<file path="src/rtl/serial_ft_adder_ctrl_pkg.sv">
// serial_ft_pkg: shared state encoding and constants for the serial FT adder sequencer
package serial_ft_pkg;
  typedef enum logic [1:0] {
    IDLE  = 2'd0,
    CLEAR = 2'd1,
    RUN   = 2'd2,
    DONE  = 2'd3
  } state_e;
  localparam int FA_CLEAR_CYCLES = 1;
endpackage

</file>
<file path="src/rtl/serial_ft_adder_ctrl.sv">
// serial_ft_adder_ctrl: LSB-first bit-serial sequencer driving the sift-out FT full adder.
// Optional SERIAL_FT_ADDER_OVF_EN adds a held signed-overflow output ovf.
module serial_ft_adder_ctrl
  import serial_ft_pkg::*;
#(
  parameter int W = 8
) (
  input  logic         clk,
  input  logic         rst,
  input  logic         start,
  input  logic [W-1:0] a,
  input  logic [W-1:0] b,
  input  logic         cin_init,
  output logic         busy,
  output logic         done,
  output logic [W-1:0] result,
  output logic         carry_out,
  output logic         fa_in1,
  output logic         fa_in2,
  output logic         fa_cin,
  output logic         fa_k,
  input  logic         fa_sum,
  input  logic         fa_cout
`ifdef SERIAL_FT_ADDER_OVF_EN
  ,
  output logic         ovf
`endif
);
  localparam int CW = $clog2(W) + 1;
  state_e state_q, state_d;
  logic [W-1:0] sh_a_q, sh_a_d, sh_b_q, sh_b_d, sh_s_q, sh_s_d, result_q, result_d;
  logic [CW-1:0] cnt_q, cnt_d;
  logic carry_q, carry_d, cout_q, cout_d;
  logic accept, run, last;
  always_comb begin
    accept = (state_q == IDLE) && start;
    run    = (state_q == RUN);
    last   = run && (cnt_q == CW'(W - 1));
  end
  always_ff @(posedge clk or posedge rst)
    if (rst) state_q <= IDLE;
    else     state_q <= state_d;
  always_comb
    state_d = (state_q == IDLE)  ? (start ? CLEAR : IDLE) :
              (state_q == CLEAR) ? RUN :
              (state_q == RUN)   ? (last ? DONE : RUN) : IDLE;
  // Result is latched from the next-state sum so the final bit lands together with done.
  always_comb begin
    sh_a_d   = accept ? a : run ? sh_a_q >> 1 : sh_a_q;
    sh_b_d   = accept ? b : run ? sh_b_q >> 1 : sh_b_q;
    sh_s_d   = accept ? '0 : run ? {fa_sum, sh_s_q[W-1:1]} : sh_s_q;
    carry_d  = accept ? cin_init : run ? fa_cout : carry_q;
    cnt_d    = accept ? '0 : run ? cnt_q + 1'b1 : cnt_q;
    result_d = last ? sh_s_d : result_q;
    cout_d   = last ? fa_cout : cout_q;
  end
  always_ff @(posedge clk or posedge rst)
    if (rst) begin
      sh_a_q   <= '0;
      sh_b_q   <= '0;
      sh_s_q   <= '0;
      carry_q  <= 1'b0;
      cnt_q    <= '0;
      result_q <= '0;
      cout_q   <= 1'b0;
    end else begin
      sh_a_q   <= sh_a_d;
      sh_b_q   <= sh_b_d;
      sh_s_q   <= sh_s_d;
      carry_q  <= carry_d;
      cnt_q    <= cnt_d;
      result_q <= result_d;
      cout_q   <= cout_d;
    end
`ifdef SERIAL_FT_ADDER_OVF_EN
  logic ovf_q, ovf_d;
  // carry_q during the last RUN cycle is the carry into the MSB
  always_comb ovf_d = last ? carry_q ^ fa_cout : ovf_q;
  always_ff @(posedge clk or posedge rst)
    if (rst) ovf_q <= 1'b0;
    else     ovf_q <= ovf_d;
  assign ovf = ovf_q;
`endif
  always_comb begin
    busy      = state_q != IDLE;
    done      = state_q == DONE;
    fa_k      = state_q == CLEAR;
    fa_in1    = run & sh_a_q[0];
    fa_in2    = run & sh_b_q[0];
    fa_cin    = run & carry_q;
    result    = result_q;
    carry_out = cout_q;
  end
endmodule

</file>
<file path="config.mk">
export PLATFORM = ihp-sg13g2
export DESIGN_NAME = serial_ft_adder_ctrl
export DESIGN_NICKNAME = d
export VERILOG_FILES = /design/src/rtl/serial_ft_adder_ctrl_pkg.sv /design/src/rtl/serial_ft_adder_ctrl.sv
export SDC_FILE = /design/constraint.sdc
export NUM_CORES = 1
export LEC_CHECK = 0
export ABC_AREA = 1
export BUFFER_PORTS_ARGS = -buffer_cell sg13g2_buf_2
export CORE_AREA = 35 35 117 120
export DETAILED_ROUTE_END_ITERATION = 16
export DIE_AREA = 0 0 152 155
export GPL_ROUTABILITY_DRIVEN = 0
export PLACE_DENSITY = 0.76
export SYNTH_ARGS = -nofsm -noshare
export SYNTH_HDL_FRONTEND = slang
export SYNTH_SLANG_ARGS = --single-unit
</file>
<file path="constraint.sdc">
create_clock -name clk -period 0.9 [get_ports clk]
set_clock_uncertainty 0.05 [all_clocks]
set_input_delay 0.045 -clock clk [delete_from_list [all_inputs] [get_ports clk]]
set_output_delay 0.045 -clock clk [all_outputs]
set_load 0.1 [all_outputs]
</file>
==> metrics, run 1 <==
Hold Vio Cnt, Final 0; Core Rows 21; Critical Path Fanout Max 4; number of vias per cell roughly 5.5; power density over the cells 1787 nW/um^2; failing checks setup timing; top-area cell type share of the netlist area 61.03%; Mapped Cells roughly 200; later-pin clock latency in the skew report 0.22 ns; CP max-delay cell dfrbpq_2; Die Width 152 microns; Yosys cell types 19; Root Buffer buf_4; hold_ws between 0.03 and 0.04 ns; Internal Power 0.005404 W; io pins 37; Initial Util 49.58%; core area 6477 sq um; Worst slew margin 90.95%; Synth area leaders dfrbpq_1, nand2_1, a22oi_1; Setup CP Type reg -> out; Area growth, synth to finish 45.03%; crit path cell chain inv_4 -> nand2_2 -> buf_2 -> buf_1 -> nor2b_2 -> buf_16; first drt pass iteration count 4; ANT cells 0; post-synth top area cell dfrbpq_1; clock sinks 40; Max stage delay on crit path 0.21 ns; GRT Residual Overflow 0; die height 155 microns; vias in the first global route 1662; Syn Area/Cell between 15 and 20 sq um; Worst setup SP type flop; Critical Path RT 0.81 ns; Slew @ Worst Pin 0.2270 ns; nets 323; # setup viols final 33; WL/cell 23.70 microns; DR vias ~1600; Hold Crit Class in -> async; all-layer global routing usage 3.984%; 1st-iter DRT viols between 100 and 150; min cycle time layout between 0.9 and 1 ns; DR DRC count 0; clock slew at reported path FFs 0.04 ns; RSZ-0062 raised after global routing true; outcome finished, violations left; Tcrit/Tclk final 110.1%; Peak VDD IR 0.01664 V; Crit. End Element primary output; syn nets 220; Sw Pwr 0.002921 W; CTS tree built; post-synthesis sequential area ratio 61.03%; placed insts 262; Max Cap Violations 0; ratio of cells with drive above 1 in the final layout between 30 and 40%; mapped cell area 3211 sq um; Synth Warn # 1; ANT nets after route 0; Lkg Pwr 156.0 nW; first-pass GRT wire length 10.51 mm; die area 23560 sq um; fin cells 299; PortBufs 36; total CTS buffers 9; Final Power 0.008325 W; WL final 7.085 mm; Yosys reg bits 40; CTS HTree Levels 3; Fmax 1.009 GHz; Tapcells 0; WP data arrival 0.90 ns; sequential share of power 46.9%; setup slack after layout -0.09090 ns; Comb power frac 44.2%; max-fanout violation count 0; initial antenna violation count 0; switching share of power 35.08%; Max Transition Viols Final 0; Clock power frac between 8 and 9%; hpwl dp 5.024 mm; clock tree buffer depth 2; fillers ~290; largest net degree at the start of global routing 9
-- cell type report --
type | count | area, sq um | area share (%)
Sequential cell | 40 | 1963 | 42.15
Timing Repair Buffer | 99 | 1276 | 27.39
Multi-Input combinational cell | 134 | 1179 | 25.32
Clock buffer | 9 | 130.6 | 2.805
Inverter | 17 | 108.9 | 2.337
-- through the flow --
stage | cell area (sq um) | TNS (ns) | worst slack, ns | util (%)
6_report | 4658 | -2.093 | -0.09090 | 71.90
5_1_grt | 4658 | -4.071 | -0.1603 | 71.90
4_1_cts | 4600 | -1.291 | -0.08292 | 71.01
3_5_place_dp | 3926 | -0.5325 | -0.07522 | 60.62
3_3_place_gp | 3926 | -0.05288 | -0.03172 | 60.62
2_1_floorplan | 3222 | -0.5375 | -0.2601 | -
-- cell usage after synthesis (all sizes together) --
master and count:
a21oi 2, o21ai 3, nand2b 2, buf 7
nor3 2, inv 17, nand2 82, nor2 19
dfrbpq 40, nand3 4, nor2b 5, a22oi 15
-- power by group through the flow --
| stage | Clock (W) | Sequential (W) | Combinational [W] |
|---|---|---|---|
| after global placement | 0 | 0.00389 | 0.00309 |
| after detailed placement | 0 | 0.00392 | 0.00315 |
| after global routing | 0.000803 | 0.00397 | 0.00395 |
| final | 0.000738 | 0.00390 | 0.00368 |
| after floorplan | 0 | 0.00452 | 0.00145 |
| after CTS | 0.000748 | 0.00390 | 0.00359 |
-- path summary, 6_finish.rpt --
kind / cells past startpoint / startpoint / end / slack, ns
min in group clk: 4 / start / state_q[0]$_DFF_PP0_ / 0.10
worst min register to register: 2 / result[4]$_DFFE_PP0P_ / result[4]$_DFFE_PP0P_ / 0.24
worst max-delay path: 6 / state_q[0]$_DFF_PP0_ / fa_cin / -0.09
worst min-delay path: 2 / rst / carry_out$_DFFE_PP0P_ / 0.04
worst max register to register: 8 / state_q[0]$_DFF_PP0_ / result[5]$_DFFE_PP0P_ / -0.09
max in group asynchronous: 4 / rst / sh_a_q[3]$_DFFE_PP0P_ / 0.45
-- cell families after synthesis --
logic type	Yosys count	synth area share (%)
AND/OR/NAND/NOR	114	27.07
flip-flops	40	61.03
buffers and inverters	24	5.425
AO/OA/AOI/OAI	20	6.481
-- routing by layer --
metal	part of all wire (%)	routed length, microns	GRT usage [%]
Metal5	0	0	0
Metal3	40	2827	5.836
Metal2	56	3951	10.66
Metal4	4.3	305	0
-- state kept, by name, indices dropped and copies added, names as in the netlist --
| signal | cells |
|---|---|
| result | 8 |
| sh_a_q | 8 |
| sh_b_q | 8 |
| sh_s_q | 8 |
| cnt_q | 4 |
| state_q | 2 |
| carry_out | 1 |
| carry_q | 1 |
-- worst max-delay path: cells and delay by family (launching register included) --
| family | cells | cell delay (ns) |
|---|---|---|
| buffers and inverters | 4 | 0.31 |
| and+or+nand+nor | 2 | 0.16 |
| DFF | 1 | 0.21 |
-- what timing repair did --
action,in CTS,in global routing
pin swaps,5,3
setup buffers,7,6
gates resized for setup,37,13
hold endpoints to repair,19,0
gates cloned,0,0
endpoints found under the setup margin,27,45
hold buffers,19,0
-- cells in the final DEF, fill, tap and decap left out, drive strengths merged --
cell type    instances
o21ai                3
dfrbpq              40
buf                 89
nand2b               2
inv                 17
a22oi               15
nor3                 2
nor2b                5
a21oi                2
dlygate4sd3         19
nand3                4
nor2                19
nand2               82
Power figures use the tool's default switching activity.
==> run 2: changes to the inputs <==
PLACE_DENSITY = 0.73   (was 0.76)
SETUP_SLACK_MARGIN = 0.3   (was not set)
clock period = 1.2 ns   (was 0.9 ns; I/O delays follow)
==> metrics, run 2 (same netlist as run 1, synthesis figures left out) <==
die height 155 microns; footprint of the multi-input gates 1125 sq um; Root Buffer buf_4; switching share of power approximately a third; Peak VDD IR 0.006196 V; Area growth, synth to finish 40.96%; CTS tree built; Hold Crit Class in -> async; sequential share of power between 40% and 50%; Critical Path RT 1.26 ns; 1st-iter DRT viols between 70 and 80; Core Rows 21; power density over the cells 1357 nW/um^2; ANT nets after route 0; all-layer global routing usage 3.836%; Initial Util 49.58%; Clock power frac 9.1%; first drt pass iteration count 4; most frequent cells in the layout nand2_1, dfrbpq_1, buf_2; Tapcells 0; number of vias per cell 5.508; Worst setup SP type flop; min cycle time layout 0.9966 ns; DR vias 1636; first-pass GRT wire length 9.957 mm; Internal Power around 0.004 W; Worst slew margin 91.11%; Fmax about 1.0 GHz; fillers 295; PortBufs 36; ratio of cells with drive above 1 in the final layout 29.29%; Setup CP Type reg -> reg; # setup viols final 0; Lkg Pwr 160.5 nW; max-fanout violation count 0; largest net degree at the start of global routing 9; Critical Path Fanout Max 8; CTS HTree Levels 3; die area 23560 sq um; most common cell after layout, fill and taps aside nand2_1; RSZ-0062 raised after global routing true; Slew @ Worst Pin 0.2230 ns; Max Cap Violations 0; Max Transition Viols Final 0; GRT Residual Overflow 0; WP data arrival roughly 1.1 ns; nets about 320; DR DRC count 0; clock sinks 40; io pins 37; ANT cells 0; core area 6477 sq um; WL/cell 24.19 microns; hold_ws approximately 0.047 ns; setup TNS 0 ns; Final Util 69.89%; initial antenna violation count 0; clock tree buffer depth 2; register area 1963 sq um; hpwl dp between 4 and 5 mm; Hold Vio Cnt, Final 0; Tcrit/Tclk final 83.05%; Sw Pwr 0.002161 W; clock slew at reported path FFs 0.04 ns; total CTS buffers 9; Comb power frac between 40% and 50%; Crit. End Element flop; Die Width between 150 and 200 microns; vias in the first global route 1581; WL final 7.183 mm; outcome complete, no violations; later-pin clock latency in the skew report 0.22 ns
[run 2: metal layers]
metal | vias up | track usage, % | wire (microns)
Metal2 | 747 | 10.04 | 4135
Metal5 | - | 0 | 0
Metal4 | 0 | 0 | 189
Metal1 | 858 | - | -
Metal3 | 31 | 5.792 | 2859
[run 2: layout make-up]
cell class	count	share of cell area (%)
timing repair buffer	97	26.33
multi-input combinational	134	24.85
inverter	17	2.565
sequential	40	43.37
clock buffer	9	2.886
[run 2: path summary, 6_finish.rpt]
| check | from | to | slack, ns | cells after the start |
|---|---|---|---|---|
| min in group clk | start | sh_b_q[0]$_DFFE_PP0P_ | 0.15 | 5 |
| max in group asynchronous | rst | sh_b_q[5]$_DFFE_PP0P_ | 0.73 | 4 |
| max reg2reg | state_q[0]$_DFF_PP0_ | sh_a_q[6]$_DFFE_PP0P_ | 0.20 | 9 |
| min reg2reg | carry_out$_DFFE_PP0P_ | carry_out$_DFFE_PP0P_ | 0.24 | 2 |
| min | rst | sh_s_q[4]$_DFF_PP0_ | 0.05 | 2 |
| max | state_q[0]$_DFF_PP0_ | sh_a_q[6]$_DFFE_PP0P_ | 0.20 | 9 |
[run 2: per-stage QoR]
step           power [W]  cells  area, sq um  setup WS [ns]
5_1_grt         0.006429    297         4527         0.1621
3_3_place_gp    0.004924    250         3658         0.1400
6_report        0.006144    297         4527         0.2034
2_1_floorplan   0.004480    198         3222        0.02492
3_5_place_dp    0.004958    250         3658         0.1031
4_1_cts         0.005823    286         4313         0.2162
[run 2: power groups by stage]
stage | combinational [W] | sequential [W] | clock [W]
2_1_floorplan | 0.00109 | 0.00339 | 0
3_3_place_gp | 0.00200 | 0.00292 | 0
3_5_place_dp | 0.00203 | 0.00293 | 0
4_1_cts | 0.00233 | 0.00292 | 0.000565
5_1_grt | 0.00285 | 0.00298 | 0.000607
6_report | 0.00266 | 0.00293 | 0.000556
[run 2: timing repair]
item | 4_1_cts | 5_1_grt
endpoints found under the setup margin | 43 | 43
endpoints found under the hold margin | 19 | 0
setup buffers | 8 | 11
resized for setup | 27 | 27
hold buffers | 19 | 0
pin swaps | 5 | 13
[run 2: critical path, stage by stage, from the launching register on]
cell      delay [ns]
dfrbpq_2        0.22
inv_4           0.03
nand2_2         0.05
buf_8           0.08
buf_1           0.08
buf_8           0.08
inv_4           0.03
buf_8           0.08
a22oi_1         0.10
nand2_1         0.08
==> run 3: changes to the inputs <==
PLACE_DENSITY = 0.76   (was 0.73)
clock period = 0.9 ns   (was 1.2 ns; I/O delays follow)
==> metrics, run 3 (same netlist as run 1, synthesis figures left out) <==
Die Width 152 microns; total CTS buffers 9; all-layer global routing usage 4.573%; Core Rows 21; clock sinks 40; most common cell after layout, fill and taps aside nand2_2; Critical Path Fanout Max 5; core area 6477 sq um; Hold Crit Class in -> reg; power density over the cells between 1500 and 2000 nW/um^2; Critical Path RT 0.96 ns; # setup viols final 42; fillers between 150 and 200; RSZ-0062 raised after global routing true; Tcrit/Tclk final 114.7%; 1st-iter DRT viols between 100 and 150; Max stage delay on crit path 0.24 ns; Area growth, synth to finish 70.45%; first drt pass iteration count 4; CP max-delay cell dfrbpq_1; DR DRC count 0; footprint of the multi-input gates between 1000 and 1500 sq um; PortBufs 36; CTS tree built; Max Transition Viols Final 0; Peak VDD IR 0.01649 V; outcome finished, violations left; ANT nets after route 0; most frequent cells in the layout nand2_2, buf_2, buf_1; final instance area 5474 sq um; crit path cell chain nand2_1 -> nor2_2 -> nand3_1 -> buf_4 -> buf_1 -> nand2_2; Cell Area, Placed 3856 sq um; setup slack after layout -0.1325 ns; CTS HTree Levels 3; Fmax 0.9686 GHz; min cycle time layout 1.032 ns; max-fanout violation count 0; clock slew at reported path FFs 0.05 ns; die area between 20000 and 25000 sq um; first-pass GRT wire length 12.02 mm; Worst slew margin approximately 91%; initial antenna violation count 0; hpwl dp 4.835 mm; nets 340; Crit. End Element flop; vias in the first global route 1790; Final Util 84.51%; WP data arrival 1.09 ns; Initial Util 49.58%; io pins 37; ratio of cells with drive above 1 in the final layout roughly half; register area 1978 sq um; WL final 9.562 mm; DR vias approximately 1900; Final Power 0.01019 W; Tapcells 0; ANT cells 0; failing checks setup timing; Worst setup SP type flop; GRT Residual Overflow 0; die height around 160 microns; Slew @ Worst Pin 0.2345 ns; number of vias per cell approximately 5.9; WL/cell 29.60 microns; Max Cap Violations 0; number of hold buffers added after CTS 19; DP Worst Slack -0.02788 ns; Setup CP Type reg -> reg; later-pin clock latency in the skew report approximately 0.23 ns; clock tree buffer depth 2; largest net degree at the start of global routing 9; Root Buffer buf_4; Lkg Pwr 134.3 nW; Hold Vio Cnt, Final 0
run 3: cell count changes in the layout (fill, tap and decap cells not counted), sizes merged:
cell / change
buf: +26
run 3: worst max-delay path: cells and delay by family, from the launching register on:
| family | cells | cell delay, ns |
|---|---|---|
| AND/OR/NAND/NOR | 4 | 0.38 |
| flip-flops | 1 | 0.24 |
| buffers and inverters | 2 | 0.22 |
run 3: worst paths after layout:
| kind | cells past startpoint | from | to | slack [ns] |
|---|---|---|---|---|
| worst max register to register | 6 | cnt_q[0]$_DFFE_PP0P_ | state_q[0]$_DFF_PP0_ | -0.13 |
| min in group asynchronous | 3 | rst | result[4]$_DFFE_PP0P_ | 0.11 |
| worst min register to register | 2 | sh_a_q[0]$_DFFE_PP0P_ | sh_a_q[0]$_DFFE_PP0P_ | 0.25 |
| worst max-delay path | 6 | cnt_q[0]$_DFFE_PP0P_ | state_q[0]$_DFF_PP0_ | -0.13 |
| worst min-delay path | 3 | fa_sum | sh_s_q[7]$_DFF_PP0_ | 0.008 |
| max in group asynchronous | 3 | rst | sh_a_q[7]$_DFFE_PP0P_ | 0.41 |
run 3: power by group:
| part | total (W) | switching (W) | internal [W] |
|---|---|---|---|
| Sequential | 0.00410 | 0.000463 | 0.00363 |
| Clock | 0.000891 | 0.000437 | 0.000454 |
| Combinational | 0.00520 | 0.00270 | 0.00250 |
| Total | 0.0102 | 0.00360 | 0.00659 |
run 3: cell type report:
type                    count  share of cell area, %
clock buffers              16                  3.315
inverters                  17                  2.386
multi-input cells         134                  24.13
flip-flops and latches     40                  36.13
repair buffers            116                  34.04
run 3: metrics by stage:
| stage | TNS, ns | hold WS, ns | instances |
|---|---|---|---|
| after floorplan | 0 | 0.09388 | 198 |
| after global placement | -0.01950 | 0.1615 | 261 |
| after detailed placement | -0.2113 | 0.1660 | 261 |
| after CTS | -0.9413 | -0.004284 | 314 |
| after global routing | -5.391 | -0.009336 | 323 |
| final | -3.380 | 0.008139 | 323 |
run 3: repair_timing:
| action | CTS | global route |
|---|---|---|
| setup buffers | 18 | 9 |
| setup endpoints to repair | 55 | 55 |
| pin swaps | 11 | 6 |
| resized for setup | 104 | 41 |
| hold endpoints to repair | 20 | 1 |
run 3: metal layers:
metal | vias up | track usage, % | routed length, microns
Metal2 | 902 | 12.20 | 5062
Metal3 | 86 | 6.595 | 3789
Metal4 | 9 | 0.1689 | 653
Metal1 | 900 | - | -
Metal5 | - | 0 | 56
